`src/rtl/imem_ctrl_pkg.sv`:
```
// Shared types and constants for the instruction-memory boot controller.
package imem_ctrl_pkg;

    localparam int unsigned IMEM_AW        = 6;
    localparam int unsigned IMEM_DEPTH     = 2 ** IMEM_AW;
    localparam int unsigned BYTES_PER_WORD = 4;

    // Index of the final byte lane of a word in the packer.
    localparam logic [1:0] LAST_BYTE_IDX = 2'(BYTES_PER_WORD - 1);

    typedef enum logic {
        LOAD = 1'b0,
        RUN  = 1'b1
    } state_t;

endpackage

```
`src/rtl/imem_boot_ctrl_packer.sv`:
```
// Big-endian byte-to-word packer. The first byte of a word lands in [31:24].
// An early last byte finishes the word with the unreceived low bytes zero.
module word_packer
    import imem_ctrl_pkg::*;
(
    input  logic        i_clk,
    input  logic        i_reset_n,
    input  logic        i_clear,
    input  logic        i_accept,
    input  logic [7:0]  i_byte,
    input  logic        i_last,
    output logic [31:0] o_word,
    output logic        o_word_done,
    output logic        o_short
);

    logic [1:0]  r_idx;
    logic [31:0] r_word;
    logic [31:0] w_lane;

    // Place the incoming byte into its lane; completed word includes it.
    always_comb begin
        w_lane = '0;
        case (r_idx)
            2'd0:    w_lane = {i_byte, 24'h000000};
            2'd1:    w_lane = {8'h00, i_byte, 16'h0000};
            2'd2:    w_lane = {16'h0000, i_byte, 8'h00};
            default: w_lane = {24'h000000, i_byte};
        endcase
        o_word      = r_word | w_lane;
        o_word_done = i_accept && ((r_idx == LAST_BYTE_IDX) || i_last);
        o_short     = i_accept && i_last && (r_idx != LAST_BYTE_IDX);
    end

    // Accumulate bytes; restart empty after each finished word or on clear.
    always_ff @(posedge i_clk) begin
        if (!i_reset_n || i_clear) begin
            r_idx  <= '0;
            r_word <= '0;
        end else if (i_accept) begin
            if (o_word_done) begin
                r_idx  <= '0;
                r_word <= '0;
            end else begin
                r_idx  <= r_idx + 2'd1;
                r_word <= o_word;
            end
        end
    end

endmodule

```
`src/rtl/imem_boot_ctrl.sv`:
```
// Boot loader and port arbiter for the instruction memory: loads a byte
// image into consecutive words while the CPU is stalled, then hands the
// single memory port to instruction fetch.
module imem_boot_ctrl
    import imem_ctrl_pkg::*;
#(
    parameter int unsigned AW = IMEM_AW
) (
    input  logic          i_clk,
    input  logic          i_reset_n,
    input  logic          i_ld_valid,
    output logic          o_ld_ready,
    input  logic [7:0]    i_ld_data,
    input  logic          i_ld_last,
    input  logic          i_reload,
    input  logic [AW-1:0] i_fetch_addr,
    output logic [31:0]   o_fetch_data,
    output logic          o_fetch_valid,
    output logic          o_cpu_stall,
    output logic [AW-1:0] o_mem_addr,
    output logic          o_mem_we,
    output logic [31:0]   o_mem_wdata,
    input  logic [31:0]   i_mem_rdata,
    output logic [AW:0]   o_words_loaded,
    output logic          o_load_err
);

    localparam logic [AW-1:0] LAST_ADDR = '1;
    localparam logic [AW:0]   ONE_WORD  = (AW + 1)'(1);

    state_t        r_state;
    state_t        w_state_next;
    logic [AW-1:0] r_wr_addr;
    logic [AW:0]   r_words;
    logic          r_err;
    logic          r_we;
    logic          r_finish;
    logic [31:0]   r_wdata;

    logic          w_load;
    logic          w_accept;
    logic [31:0]   w_word;
    logic          w_word_done;
    logic          w_short;

    assign w_load   = (r_state == LOAD);
    // A byte arriving together with reload belongs to the discarded image.
    assign w_accept = w_load && i_ld_valid && !r_we && !i_reload;

    word_packer u_packer (
        .i_clk       (i_clk),
        .i_reset_n   (i_reset_n),
        .i_clear     (i_reload),
        .i_accept    (w_accept),
        .i_byte      (i_ld_data),
        .i_last      (i_ld_last),
        .o_word      (w_word),
        .o_word_done (w_word_done),
        .o_short     (w_short)
    );

    // State register.
    always_ff @(posedge i_clk) begin
        if (!i_reset_n) begin
            r_state <= LOAD;
        end else begin
            r_state <= w_state_next;
        end
    end

    // Leave LOAD after the final or the top-of-memory write; reload always returns to LOAD.
    always_comb begin
        w_state_next = r_state;
        case (r_state)
            LOAD: begin
                if (!i_reload && r_we && (r_finish || (r_wr_addr == LAST_ADDR))) begin
                    w_state_next = RUN;
                end
            end
            default: begin
                if (i_reload) begin
                    w_state_next = LOAD;
                end
            end
        endcase
    end

    // Write pipeline and load counters; a write already on the port completes before reload clears.
    always_ff @(posedge i_clk) begin
        if (!i_reset_n) begin
            r_wr_addr <= '0;
            r_words   <= '0;
            r_err     <= 1'b0;
            r_we      <= 1'b0;
            r_finish  <= 1'b0;
            r_wdata   <= '0;
        end else if (i_reload) begin
            r_wr_addr <= '0;
            r_words   <= '0;
            r_err     <= 1'b0;
            r_we      <= 1'b0;
            r_finish  <= 1'b0;
        end else begin
            r_we     <= w_accept && w_word_done;
            r_finish <= w_accept && w_word_done && i_ld_last;
            if (w_accept && w_word_done) begin
                r_wdata <= w_word;
            end
            if (w_short) begin
                r_err <= 1'b1;
            end
            if (r_we) begin
                r_words <= r_words + ONE_WORD;
                if (r_wr_addr != LAST_ADDR) begin
                    r_wr_addr <= r_wr_addr + 1'b1;
                end
            end
        end
    end

    // Port mux and handshake outputs by mode.
    always_comb begin
        o_ld_ready    = 1'b0;
        o_cpu_stall   = 1'b1;
        o_fetch_valid = 1'b0;
        o_fetch_data  = '0;
        o_mem_addr    = r_wr_addr;
        o_mem_we      = 1'b0;
        if (w_load) begin
            o_ld_ready = !r_we;
            o_mem_we   = r_we;
        end else begin
            o_cpu_stall   = 1'b0;
            o_fetch_valid = 1'b1;
            o_fetch_data  = i_mem_rdata;
            o_mem_addr    = i_fetch_addr;
        end
    end

    assign o_mem_wdata    = r_wdata;
    assign o_words_loaded = r_words;
    assign o_load_err     = r_err;

endmodule
```
`config.mk`:
```
export PLATFORM = asap7
export DESIGN_NAME = imem_boot_ctrl
export DESIGN_NICKNAME = d
export VERILOG_FILES = /design/src/rtl/imem_ctrl_pkg.sv /design/src/rtl/imem_boot_ctrl_packer.sv /design/src/rtl/imem_boot_ctrl.sv
export SDC_FILE = /design/constraint.sdc
export NUM_CORES = 1
export LEC_CHECK = 0
export BUFFER_PORTS_ARGS = -buffer_cell BUFx2_ASAP7_75t_R
export CAP_MARGIN = 20
export CORE_ASPECT_RATIO = 1.75
export CORE_MARGIN = 1
export CORE_UTILIZATION = 50
export CORNER = BC
export CTS_BUF_LIST = BUFx8_ASAP7_75t_R
export DETAILED_ROUTE_END_ITERATION = 8
export HOLD_SLACK_MARGIN = 10.0
export PLACE_DENSITY = 0.76
export SETUP_SLACK_MARGIN = 5.0
export SYNTH_ARGS = -nofsm -noshare
export SYNTH_HDL_FRONTEND = slang
export SYNTH_SLANG_ARGS = --single-unit
```
`constraint.sdc`:
```
# times in ps, capacitances in fF
create_clock -name i_clk -period 200 [get_ports i_clk]
set_input_delay 20 -clock i_clk [delete_from_list [all_inputs] [get_ports i_clk]]
set_output_delay 20 -clock i_clk [all_outputs]
set_load 1 [all_outputs]
```
`asap7_excerpts/config.mk`:
```
# Excerpt of asap7/config.mk
# A value set with ?= is a default, which the design's own settings replace.
export DONT_USE_CELLS          = *x1p*_ASAP7* *xp*_ASAP7*
export DONT_USE_CELLS          += SDF* ICG*
export IO_PLACER_H             ?= M4
export IO_PLACER_V             ?= M5
export MIN_ROUTING_LAYER       ?= M2
export MIN_CLK_ROUTING_LAYER   ?= M4
export MAX_ROUTING_LAYER       ?= M7
```
`asap7_excerpts/tech.lef`:
```
# Excerpt of asap7/lef/asap7_tech_1x_201209.lef
LAYER M1
  TYPE ROUTING ;
  DIRECTION VERTICAL ;
  PITCH 0.036 ;
  WIDTH 0.018 ;
END M1
LAYER M2
  TYPE ROUTING ;
  DIRECTION HORIZONTAL ;
  WIDTH 0.018 ;
  PITCH 0.045 0.036 ;
END M2
LAYER M3
  TYPE ROUTING ;
  DIRECTION VERTICAL ;
  PITCH 0.036 ;
  WIDTH 0.018 ;
END M3
LAYER M4
  TYPE ROUTING ;
  DIRECTION HORIZONTAL ;
  PITCH 0.048 ;
  WIDTH 0.024 ;
END M4
LAYER M5
  TYPE ROUTING ;
  DIRECTION VERTICAL ;
  PITCH 0.048 ;
  WIDTH 0.024 ;
END M5
LAYER M6
  TYPE ROUTING ;
  DIRECTION HORIZONTAL ;
  PITCH 0.064 ;
  WIDTH 0.032 ;
END M6
LAYER M7
  TYPE ROUTING ;
  DIRECTION VERTICAL ;
  PITCH 0.064 ;
  WIDTH 0.032 ;
  TYPE ROUTING ;
  DIRECTION VERTICAL ;
END M7
# Excerpt of asap7/lef/asap7sc7p5t_28_R_1x_220121a.lef
SITE asap7sc7p5t
  CLASS CORE ;
  SIZE 0.054 BY 0.270 ;
END asap7sc7p5t
```
`asap7_excerpts/setRC.tcl`:
```
# Excerpt of asap7/setRC.tcl
# kohm/um and fF/um, for estimates until the routed wires are extracted.
set_layer_rc -layer M2 -resistance 4.62311E-02 -capacitance 1.84542E-01
set_layer_rc -layer M3 -resistance 3.63251E-02 -capacitance 1.53955E-01
set_layer_rc -layer M4 -resistance 2.03083E-02 -capacitance 1.89434E-01
set_layer_rc -layer M5 -resistance 1.93005E-02 -capacitance 1.71593E-01
set_layer_rc -layer M6 -resistance 1.18619E-02 -capacitance 1.76146E-01
set_layer_rc -layer M7 -resistance 1.25311E-02 -capacitance 1.47030E-01
set_wire_rc -signal -resistance 3.23151E-02 -capacitance 1.73323E-01
set_wire_rc -clock -resistance 5.13971E-02 -capacitance 1.44549E-01
```
`asap7_excerpts/cells.lib`:
```
/* Excerpt of the cell library that the flow read, with its values unchanged. Cells: for some kinds
   of gate, the type with the most instances after synthesis of run 1. It also covers part of the
   worst setup path after layout of run 1. Delay tables are given for some arcs of that path. Units
   and nominal conditions, the same in each file, are given once. Everything else is left out. */
/* asap7/lib/NLDM/asap7sc7p5t_AO_RVT_FF_nldm_211120.lib.gz */
library (asap7sc7p5t_AO_RVT_FF_nldm_211120) {
  delay_model : table_lookup;
  capacitive_load_unit (1,ff);
  leakage_power_unit : "1pW";
  time_unit : "1ps";
  voltage_unit : "1V";
  input_threshold_pct_fall : 50;
  input_threshold_pct_rise : 50;
  nom_temperature : 0;
  nom_voltage : 0.77;
  output_threshold_pct_fall : 50;
  output_threshold_pct_rise : 50;
  slew_lower_threshold_pct_fall : 10;
  slew_lower_threshold_pct_rise : 10;
  slew_upper_threshold_pct_fall : 90;
  slew_upper_threshold_pct_rise : 90;
  operating_conditions (PVT_0P77V_0C) {
    process : 1;
    temperature : 0;
    voltage : 0.77;
  }
  cell (AO21x1_ASAP7_75t_R) {
    area : 0.08748;
    leakage_power () {
      value : 82.0151;
    }
    pin (Y) {
      direction : output;
      function : "(A1 * A2) + (B)";
    }
    pin (A1) {
      direction : input;
      capacitance : 0.620008;
    }
    pin (A2) {
      direction : input;
      capacitance : 0.634173;
    }
    pin (B) {
      direction : input;
      capacitance : 0.634463;
    }
  }
}
/* asap7/lib/NLDM/asap7sc7p5t_INVBUF_RVT_FF_nldm_220122.lib.gz */
library (asap7sc7p5t_INVBUF_RVT_FF_nldm_211120) {
  lu_table_template (delay_template_7x7_x1) {
    variable_1 : input_net_transition;
    variable_2 : total_output_net_capacitance;
  }
  cell (INVx1_ASAP7_75t_R) {
    area : 0.04374;
    leakage_power () {
      value : 32.6162;
    }
    pin (Y) {
      direction : output;
      function : "!A";
      timing () {
        related_pin : "A";
        timing_sense : negative_unate;
        timing_type : combinational;
        cell_fall (delay_template_7x7_x1) {
          index_1 ("5, 10, 20, 40, 80, 160, 320");
          index_2 ("0.72, 1.44, 2.88, 5.76, 11.52, 23.04, 46.08");
          values ( \
            "4.69356, 6.37879, 9.72935, 16.3992, 29.7051, 56.2699, 109.458", \
            "5.91043, 7.93671, 11.3697, 17.9746, 31.2557, 57.8164, 110.967", \
            "7.4414, 10.1602, 14.3589, 21.2492, 34.4354, 61.0358, 114.182", \
            "9.35102, 13.0167, 18.6943, 27.2499, 40.9069, 67.4718, 120.526", \
            "11.6061, 16.525, 24.021, 35.6269, 53.035, 80.1167, 133.667", \
            "14.0438, 20.6049, 30.6629, 45.8437, 69.4384, 104.651, 159.314", \
            "15.9662, 24.7547, 38.2493, 58.9832, 90.5531, 137.12, 207.424" \
          );
        }
      }
    }
    pin (A) {
      direction : input;
      capacitance : 0.683716;
    }
  }
}
/* asap7/lib/NLDM/asap7sc7p5t_SIMPLE_RVT_FF_nldm_211120.lib.gz */
library (asap7sc7p5t_SIMPLE_RVT_FF_nldm_250407) {
  lu_table_template (delay_template_7x7) {
    variable_1 : input_net_transition;
    variable_2 : total_output_net_capacitance;
  }
  cell (AND2x2_ASAP7_75t_R) {
    area : 0.08748;
    cell_leakage_power : 91.3895;
    leakage_power () {
      value : 91.3895;
    }
    pin (Y) {
      direction : output;
      function : "(A * B)";
    }
    pin (A) {
      direction : input;
      capacitance : 0.565527;
    }
    pin (B) {
      direction : input;
      capacitance : 0.577011;
    }
  }
  cell (NAND2x1_ASAP7_75t_R) {
    area : 0.08748;
    pin (Y) {
      direction : output;
      function : "(!A) + (!B)";
      timing () {
        related_pin : "A";
        timing_sense : negative_unate;
        timing_type : combinational;
        cell_rise (delay_template_7x7) {
          index_1 ("5, 10, 20, 40, 80, 160, 320");
          index_2 ("0.72, 1.44, 2.88, 5.76, 11.52, 23.04, 46.08");
          values ( \
            "7.75494, 9.7572, 13.6493, 21.2951, 36.4812, 66.7706, 127.311", \
            "9.39398, 11.4082, 15.3268, 23.0008, 38.2052, 68.507, 129.047", \
            "12.2943, 14.6909, 18.764, 26.4519, 41.6977, 72.0438, 132.584", \
            "16.4925, 19.5726, 24.8797, 33.49, 48.736, 79.0879, 139.679", \
            "22.6271, 26.6672, 33.6571, 44.9163, 62.784, 93.2773, 153.858", \
            "31.9254, 37.2873, 46.4897, 61.2265, 84.8613, 121.191, 182.38", \
            "47.13, 54.009, 65.6682, 85.2453, 116.418, 164.373, 238.201" \
          );
        }
      }
    }
    pin (A) {
      direction : input;
      capacitance : 1.07898;
    }
    pin (B) {
      direction : input;
      capacitance : 1.08055;
    }
  }
}
/* asap7/lib/NLDM/asap7sc7p5t_SEQ_RVT_FF_nldm_220123.lib */
library (asap7sc7p5t_SEQ_RVT_FF_nldm_220123) {
  cell (DFFHQNx1_ASAP7_75t_R) {
    area : 0.2916;
    leakage_power () {
      value : 150.698;
    }
    pin (QN) {
      direction : output;
      function : "IQN";
    }
    pin (CLK) {
      direction : input;
      capacitance : 0.52201;
    }
    pin (D) {
      direction : input;
      capacitance : 0.62135;
    }
    ff (IQN,IQNN) {
      clocked_on : "CLK";
      next_state : "!D";
    }
  }
}
```
The excerpt's cells in the synthesized netlist of run 1
{"cell_type": "INVx1", "count": 85, "total_area_um2": 3.718}
{"cell_type": "DFFHQNx1", "count": 83, "total_area_um2": 24.203}
{"cell_type": "AO21x1", "count": 63, "total_area_um2": 5.511}
{"cell_type": "AND2x2", "count": 46, "total_area_um2": 4.024}
{"cell_type": "NAND2x1", "count": 38, "total_area_um2": 3.324}
{"cell_type": "other types (23)", "count": 135, "total_area_um2": 15.149}
{"cell_type": "total", "count": 450, "total_area_um2": 55.929}

Slew, load and delay along the final worst setup path of run 1
With extracted wires. A load is pins plus wire; the timer also models wire resistance, so a delay can differ from the table's value at that load.
{"block": "layout_launch", "kind": "register to output", "launch_clk_at_ps": 40.2}
{"cell_type": "DFFHQNx2", "pins": "CLK -> QN", "edge_in_out": "rise -> rise", "wire_delay_in_ps": 0.0, "input_slew_ps": 12.9, "fanout": 2, "load_cap_fF": 1.53, "cell_delay_ps": 41.9}
{"cell_type": "INVx1", "pins": "A -> Y", "edge_in_out": "rise -> fall", "wire_delay_in_ps": 0.1, "input_slew_ps": 15.2, "fanout": 3, "load_cap_fF": 2.74, "cell_delay_ps": 12.5}
{"cell_type": "BUFx6f", "pins": "A -> Y", "edge_in_out": "fall -> fall", "wire_delay_in_ps": 0.1, "input_slew_ps": 17.0, "fanout": 40, "load_cap_fF": 26.87, "cell_delay_ps": 21.1}
{"cell_type": "NAND2x1", "pins": "A -> Y", "edge_in_out": "fall -> rise", "wire_delay_in_ps": 7.2, "input_slew_ps": 37.1, "fanout": 1, "load_cap_fF": 1.44, "cell_delay_ps": 18.8}
{"cell_type": "OAI21x1", "pins": "B -> Y", "edge_in_out": "rise -> fall", "wire_delay_in_ps": 0.1, "input_slew_ps": 20.3, "fanout": 1, "load_cap_fF": 0.68, "cell_delay_ps": 9.6}
{"cell_type": "BUFx2", "pins": "A -> Y", "edge_in_out": "fall -> fall", "wire_delay_in_ps": 0.1, "input_slew_ps": 11.9, "fanout": 1, "load_cap_fF": 1.19, "cell_delay_ps": 15.2}
{"block": "layout_capture", "arrival_time_ps": 167.0, "required_ps": 180.0, "path_slack_ps": 13.0}

==> reports/metrics.yaml, run 1 <==
outcome: "finished clean"
setup-violations-final: 0
die-height_um: 16.0
fin_nets: 632
path_clk_slew_ps: 13
postSynthAreaPerCell_um2: 0.124
drv_slew: 0
max_slew_margin_pct: 81.6
startpoint: "r_state$_SDFF_PN0_"
utilization_pct: 63.2
ys_seq_area_share_pct: 43.3
ff_latch_area_um2: 24.2
timing.critical_path.buf_inv: 3
whs_ps: 13.6
drc: 0
drtPass1Iterations: 4
ys_seq_elements: 83
max_freq_mhz: 5350
routed_wl_um: 1140
place_ws_ps: 18.8
final_cell_mix: "BUFx2 (135), INVx1 (85), DFFHQNx1 (81), AO21x1 (63), AND2x2 (46)"
first_iter_violations: 172
cpPeakStageDelay_ps: 42
area_growth_pct: 23.5
synthArstFlopShare_pct: 0
place_hpwl_um: 875
rr_worst_depth: 5
synth_flop_cell: "DFFHQNx1"
clockRootBuffer: "BUFx8"
crit_cells: 5
cp.arrival_ps: 167
critPathTopFamily: "buffers and inverters"
path_class: "reg -> out"
setup_ws_ps: 13.0
core-area_um2: 109
start_util_pct: 51.2
powerDensity_nw_per_um2: 18000
h-tree-depth: 3
crit_chain: "INVx1 > BUFx6f > NAND2x1 > OAI21x1 > BUFx2"
worstMarginPinSlew_ps: 58.9
wl_per_cell_um: 1.66
netlist_area_um2: 55.9
setup-tns-final_ps: 0
ioPinCount: 133
synth_cells: 450
hold_path_depth: 3
min_period_ps: 187
die_w_um: 9.99
grt_pass1_wl_um: 1810
rsz0062_at_grt: "no"
viasPerCell: 6.01
rows: 51
gr-total-overflow: 0
drive_gt1_share_pct: 49.5
track_usage_pct: 8.69
grt_max_degree: 49
endpoint_kind: "output port"
ant_nets: 0
hp-start: "i_ld_data[0]"
syn_nets: 501
clock_path_buffers: 2
ys_types: 28
regToRegStartpoint: "u_packer.r_idx[0]$_SDFFE_PP0P_"
synth_warnings: 1
min_path_type: "in -> reg"
routed-via-count: 4134
period_share_pct: 93.5
cts_tree: "built"
n_fill_cell: 644
clkLatencyLatePin_ps: 41
slowest_stage: "DFFHQNx2"
fin_skew_ps: 2.99
gp_congestion: 0.543
required_ps: 180
first_global_vias: 3911
cts_buffers: 9
critPathLaunchType: "flop"
cts_sinks: 83
maxCapViolCount: 0
port_buffers: 132
finalHoldViolations: 0
final_common_cell: "BUFx2"
insertedDiodeCount: 0
path_max_fanout: 40
p_leak_uw: 0.0471
die_area_um2: 160
peakVddDrop_mv: 5.13
multi_input_area_um2: 25.1
==> synth_stat cells (2+ instances only) <==
library cell  number  share of area [%]
BUFx12f            4                1.9
AND4x2             2               0.42
BUFx6f             4                1.0
AND2x2            46                7.2
INVx1             85                6.6
OAI21x1            3               0.63
AND3x1            11                1.7
OR2x2              4               0.63
DFFHQNx1          83                 43
NAND2x1           38                5.9
AO21x1            63                9.9
OA211x2           39                8.1
BUFx2             16                2.1
OR3x1              8                1.3
AND3x2            31                5.7
==> cell type report <==
type	count	share of cell area [%]
inverter	85	5.38
timing repair buffer	145	15.9
tap	102	4.31
clock buffer	9	2.28
clock inverter	7	0.760
multi-input combinational	257	36.3
sequential	83	35.1
==> kinds of logic after synthesis <==
kind of cell	count (synthesis)	synth area share [%]
buffers and inverters	110	11.9
XOR/XNOR	3	0.886
AND/OR/NAND/NOR	146	24.5
flip-flops	83	43.3
AO/OA/AOI/OAI	108	19.4
==> per-layer routing <==
layer / vias to the layer above / global-route usage, % / routed length [um]
M7: - / 0 / 0
M6: 0 / 0 / 0
M5: 0 / 3.74 / 56
M4: 60 / 3.20 / 122
M3: 252 / 17.6 / 542
M2: 2108 / 17.8 / 420
M1: 1714 / - / -
==> registers in the layout, indices dropped and copies added (netlist names) <==
register	cells
o_mem_wdata	32
u_packer.r_word	32
o_words_loaded	7
r_wr_addr	6
u_packer.r_idx	2
o_load_err	1
r_finish	1
r_state	1
r_we	1
==> per-stage QoR <==
| step | total power, uW | area, um2 | std cells |
|---|---|---|---|
| finish | 1240 | 69.1 | 688 |
| global route | 1270 | 69.1 | 688 |
| CTS | 1250 | 69.1 | 688 |
| detailed placement | 807 | 66.6 | 668 |
| global placement | 806 | 66.6 | 668 |
| floorplan | 762 | 55.9 | 450 |
==> final timing paths <==
check / endpoint / slack (ps)
hold / removal: u_packer.r_word[24]$_SDFFE_PP0P_ / 14
setup / recovery: o_mem_addr[4] / 13
hold reg to reg: u_packer.r_word[0]$_SDFFE_PP0P_ / 42
setup reg to reg: o_mem_wdata[9]$_SDFFE_PN0P_ / 23
==> repair_timing <==
action,in CTS,in global routing
endpoints found under the hold margin,4,0
setup endpoints to repair,38,1
setup buffers,1,0
gates resized for setup,1,1
hold buffers,3,0
==> report_power, final <==
group	switching (uW)	total, uW	internal (uW)
clock	234	455	221
combinational	62.2	130	68.0
sequential	10.9	657	647
==> worst reg2reg max path: cells and delay by family, from the launching register on <==
family / cells / stage delay [ps]
AO/OA/AOI/OAI: 2 / 42
buffers and inverters: 1 / 27
flip-flops: 1 / 49
AND/OR/NAND/NOR: 2 / 50
Power figures use the tool's default switching activity.
==> run 2, diff against run 1 <==
REMOVE_ABC_BUFFERS = 1   (was default)
==> run 2 against run 1 <==
Effect of this change: die area did not move; final cell count rose by 0.15%; sequential share of layout area fell by 0.051 points.
==> reports/metrics.yaml, run 2 (synthesis results as in run 1) <==
outcome: "finished clean"
first_iter_violations: 97
drc: 0
path_class: "reg -> out"
maxCapViolCount: 0
worstMarginPinSlew_ps: 54.1
min_period_ps: 188
setup-violations-final: 0
period_share_pct: 94.0
min_path_type: "in -> reg"
path_max_fanout: 6
gp_congestion: 0.550
grt_pass1_wl_um: 1790
fin_nets: 633
cts_sinks: 83
cts_tree: "built"
clock_path_buffers: 2
start_util_pct: 51.2
gr-total-overflow: 0
peakVddDrop_mv: 5.11
drv_slew: 0
clockRootBuffer: "BUFx8"
clkLatencyLatePin_ps: 41
crit_chain: "BUFx3 > INVx1 > AND2x2 > BUFx2"
slowest_stage: "DFFHQNx1"
area_growth_pct: 23.6
whs_ps: 12.2
setup_ws_ps: 12.0
finalHoldViolations: 0
fin_skew_ps: 2.25
powerDensity_nw_per_um2: 17800
die_area_um2: 160
critPathTopFamily: "flip-flops"
place_hpwl_um: 854
max_slew_margin_pct: 83.1
routed_wl_um: 1110
die_w_um: 9.99
hold_path_depth: 3
viasPerCell: 5.88
p_leak_uw: 0.0472
endpoint_kind: "output port"
grt_max_degree: 39
max_freq_mhz: 5320
final_common_cell: "BUFx2"
h-tree-depth: 3
n_fill_cell: 599
crit_cells: 4
rr_worst_depth: 6
die-height_um: 16.0
wl_per_cell_um: 1.62
core-area_um2: 109
ff_latch_area_um2: 24.2
rows: 51
required_ps: 180
place_ws_ps: 23.9
insertedDiodeCount: 0
cp.arrival_ps: 168
drtPass1Iterations: 4
track_usage_pct: 8.47
multi_input_area_um2: 25.1
drive_gt1_share_pct: 49.2
routed-via-count: 4049
cpPeakStageDelay_ps: 58
port_buffers: 132
ant_nets: 0
timing.critical_path.buf_inv: 3
first_global_vias: 3912
cts_buffers: 9
ioPinCount: 133
final_cell_mix: "BUFx2 (135), INVx1 (86), DFFHQNx1 (82), AO21x1 (63), AND2x2 (46)"
critPathLaunchType: "flop"
path_clk_slew_ps: 13
rsz0062_at_grt: "no"
-- run 2: cell types whose count changed in the layout (fill, tap and decap cells not counted) --
cell and delta:
INVx1 +1, BUFx6f +1, INVx2 +1, DFFHQNx1 +1
INVx4 -2, DFFHQNx2 -1
-- run 2: timing repair --
action | CTS | global route
gates resized for setup | 2 | 0
hold endpoints to repair | 4 | 0
hold buffers | 3 | 0
setup buffers | 0 | 1
endpoints found under the setup margin | 35 | 1
-- run 2: worst paths after layout --
check,startpoint,end,slack [ps]
setup / recovery,r_we$_SDFF_PP0_,o_mem_we,12
hold / removal,i_ld_data[6],u_packer.r_word[22]$_SDFFE_PP0P_,12
setup reg to reg,r_state$_SDFF_PN0_,o_mem_wdata[5]$_SDFFE_PN0P_,24
hold reg to reg,r_wr_addr[5]$_SDFFE_PP0P_,r_wr_addr[5]$_SDFFE_PP0P_,40
-- run 2: tightest hold or removal path, cell delays in order --
cell and delay, ps:
BUFx2 16, AO21x1 17, AND3x2 12
-- run 2: final cells by class --
cell class	count	share of cell area, %
Timing Repair Buffer	146	16.1
Clock buffer	9	2.28
Sequential cell	83	35.0
Multi-Input combinational cell	257	36.3
Tap cell	102	4.30
Clock inverter	7	0.633
Inverter	85	5.40
-- run 2: per-layer routing --
layer | global-route usage, % | wire length, um | vias up
M2 | 17.3 | 406 | 2043
M3 | 17.5 | 540 | 239
M1 | - | - | 1718
M4 | 3.07 | 121 | 49
M5 | 3.25 | 45 | 0
M6 | 0 | 0 | 0
M7 | 0 | 0 | -
-- run 2: through the flow --
stage | instance area (um2) | utilization [%] | instances | setup TNS, ps | power (uW)
CTS | 69.0 | 63.2 | 688 | 0 | 1230
floorplan | 53.0 | - | 425 | -3268 | 750
finish | 69.1 | 63.2 | 689 | 0 | 1230
detailed placement | 66.8 | 61.1 | 669 | 0 | 806
global placement | 66.8 | 61.1 | 669 | 0 | 805
global route | 69.1 | 63.2 | 689 | 0 | 1260
-- run 2: where the power goes --
group | internal, uW | switching [uW]
clock | 217 | 224
combinational | 68.2 | 61.5
sequential | 647 | 10.8
==> run 3, diff against run 2 <==
CORE_ASPECT_RATIO = 0.5   (was 1.75)
==> run 3 against run 2 <==
Effect of this change: sequential share of layout area up 0.46 points; global-route usage grew 0.27 points; hold slack worse by 0.30 ps; setup slack gained 0.079 ps; maximum frequency about the same; critical endpoint unchanged; via count rose by 1.6%; combinational power barely moved; largest cell class unchanged; die area rose by 0.58%; critical path depth is the same.
==> reports/metrics.yaml, run 3 (synthesis results as in run 1) <==
min_path_type: "in -> reg"
startpoint: "r_we$_SDFF_PP0_"
clock_path_buffers: 2
wl_m2_um: 442
cts_sinks: 83
final_cell_mix: "BUFx2 (135), INVx1 (86), DFFHQNx1 (82), AO21x1 (63), AND2x2 (46)"
setup-tns-final_ps: 0
min_period_ps: 188
p_leak_uw: 0.0480
gr-total-overflow: 0
fin_skew_ps: 2.25
drive_gt1_share_pct: 49.5
maxCapViolCount: 0
clockRootBuffer: "BUFx8"
wl_per_cell_um: 1.78
core-area_um2: 109
insertedDiodeCount: 0
grt_pass1_wl_um: 1820
track_usage_pct: 8.75
path_class: "reg -> out"
ioPinCount: 133
clkLatencyLatePin_ps: 40
cp.arrival_ps: 168
die_area_um2: 161
viasPerCell: 6.39
hp-start: "i_ld_data[4]"
setup-violations-final: 0
drc: 0
n_fill_cell: 578
final_common_cell: "BUFx2"
die-height_um: 9.48
p_total_uw: 1250
start_util_pct: 51.5
fin_nets: 637
utilization_pct: 62.8
drtPass1Iterations: 4
wl_m4_um: 157
routed_wl_um: 1150
critPathLaunchType: "flop"
h-tree-depth: 3
cts_tree: "built"
finalHoldViolations: 0
powerDensity_nw_per_um2: 18300
outcome: "finished clean"
max_freq_mhz: 5320
required_ps: 180
crit_chain: "BUFx3 > INVx1 > AND2x2 > BUFx2"
endpoint_kind: "output port"
max_slew_margin_pct: 83.3
layout.cells.non_filler: 644
regToRegStartpoint: "r_state$_SDFF_PN0_"
rows: 27
first_iter_violations: 103
slowest_stage: "DFFHQNx1"
first_global_vias: 3910
period_share_pct: 93.9
path_max_fanout: 6
die_w_um: 17.0
routed-via-count: 4112
place_hpwl_um: 857
worstMarginPinSlew_ps: 53.4
cpPeakStageDelay_ps: 57
drv_slew: 0
path_clk_slew_ps: 12
placed_cells: 624
rsz0062_at_grt: "no"
ant_nets: 0
m3WireLength_um: 506
peakVddDrop_mv: 6.18
cts_buffers: 9
gp_congestion: 0.536
area_growth_pct: 22.0
port_buffers: 132
grt_max_degree: 28
[run 3: through the flow]
step,hold WS (ps),worst slack (ps),instance area (um2)
2_1_floorplan,20.0,-52.2,53.0
3_3_place_gp,38.3,16.6,65.5
3_5_place_dp,38.2,15.3,65.5
4_1_cts,11.5,10.1,68.2
5_1_grt,11.4,5.38,68.2
6_report,11.9,12.1,68.2
[run 3: final timing paths]
path	end	slack, ps	depth (start not counted)
max	o_mem_we	12	4
min reg2reg	r_wr_addr[5]$_SDFFE_PP0P_	40	1
min	u_packer.r_word[12]$_SDFFE_PP0P_	12	3
max reg2reg	o_mem_wdata[12]$_SDFFE_PN0P_	15	6
[run 3: area by class of cell]
| cell class | instances | area [um2] | share of cell area (%) |
|---|---|---|---|
| repair buffers | 150 | 11.5 | 16.8 |
| clock buffers | 11 | 1.92 | 2.82 |
| flip-flops and latches | 83 | 24.2 | 35.5 |
| inverters | 85 | 3.73 | 5.47 |
| clock inverters | 4 | 0.219 | 0.321 |
| multi-input cells | 257 | 25.1 | 36.8 |
| well taps | 54 | 1.57 | 2.31 |
[run 3: what timing repair did]
| action | CTS | global route |
|---|---|---|
| resized for setup | 5 | 1 |
| cloned | 1 | 0 |
| setup buffers | 1 | 0 |
| hold endpoints to repair | 4 | 0 |
| hold buffers | 3 | 0 |
| endpoints found under the setup margin | 39 | 18 |
[run 3: critical path, delay by kind of cell (launching register included)]
family        cells  cell delay [ps]
buf+inv           3               51
simple gates      1               19
flops             1               57
[run 3: per-layer routing]
metal  track usage [%]  share of wire (%)
M7                   0                  0
M5                2.31                3.5
M2                19.8                 39
M3                16.7                 44
M4                3.85                 14
M6                   0                  0
[run 3: where the power goes]
group / internal [uW] / leakage (uW) / switching, uW
sequential: 647 / 0.0137 / 10.5
clock: 254 / 0.00179 / 209
combinational: 68.8 / 0.0325 / 61.6
total: 970 / 0.0480 / 282
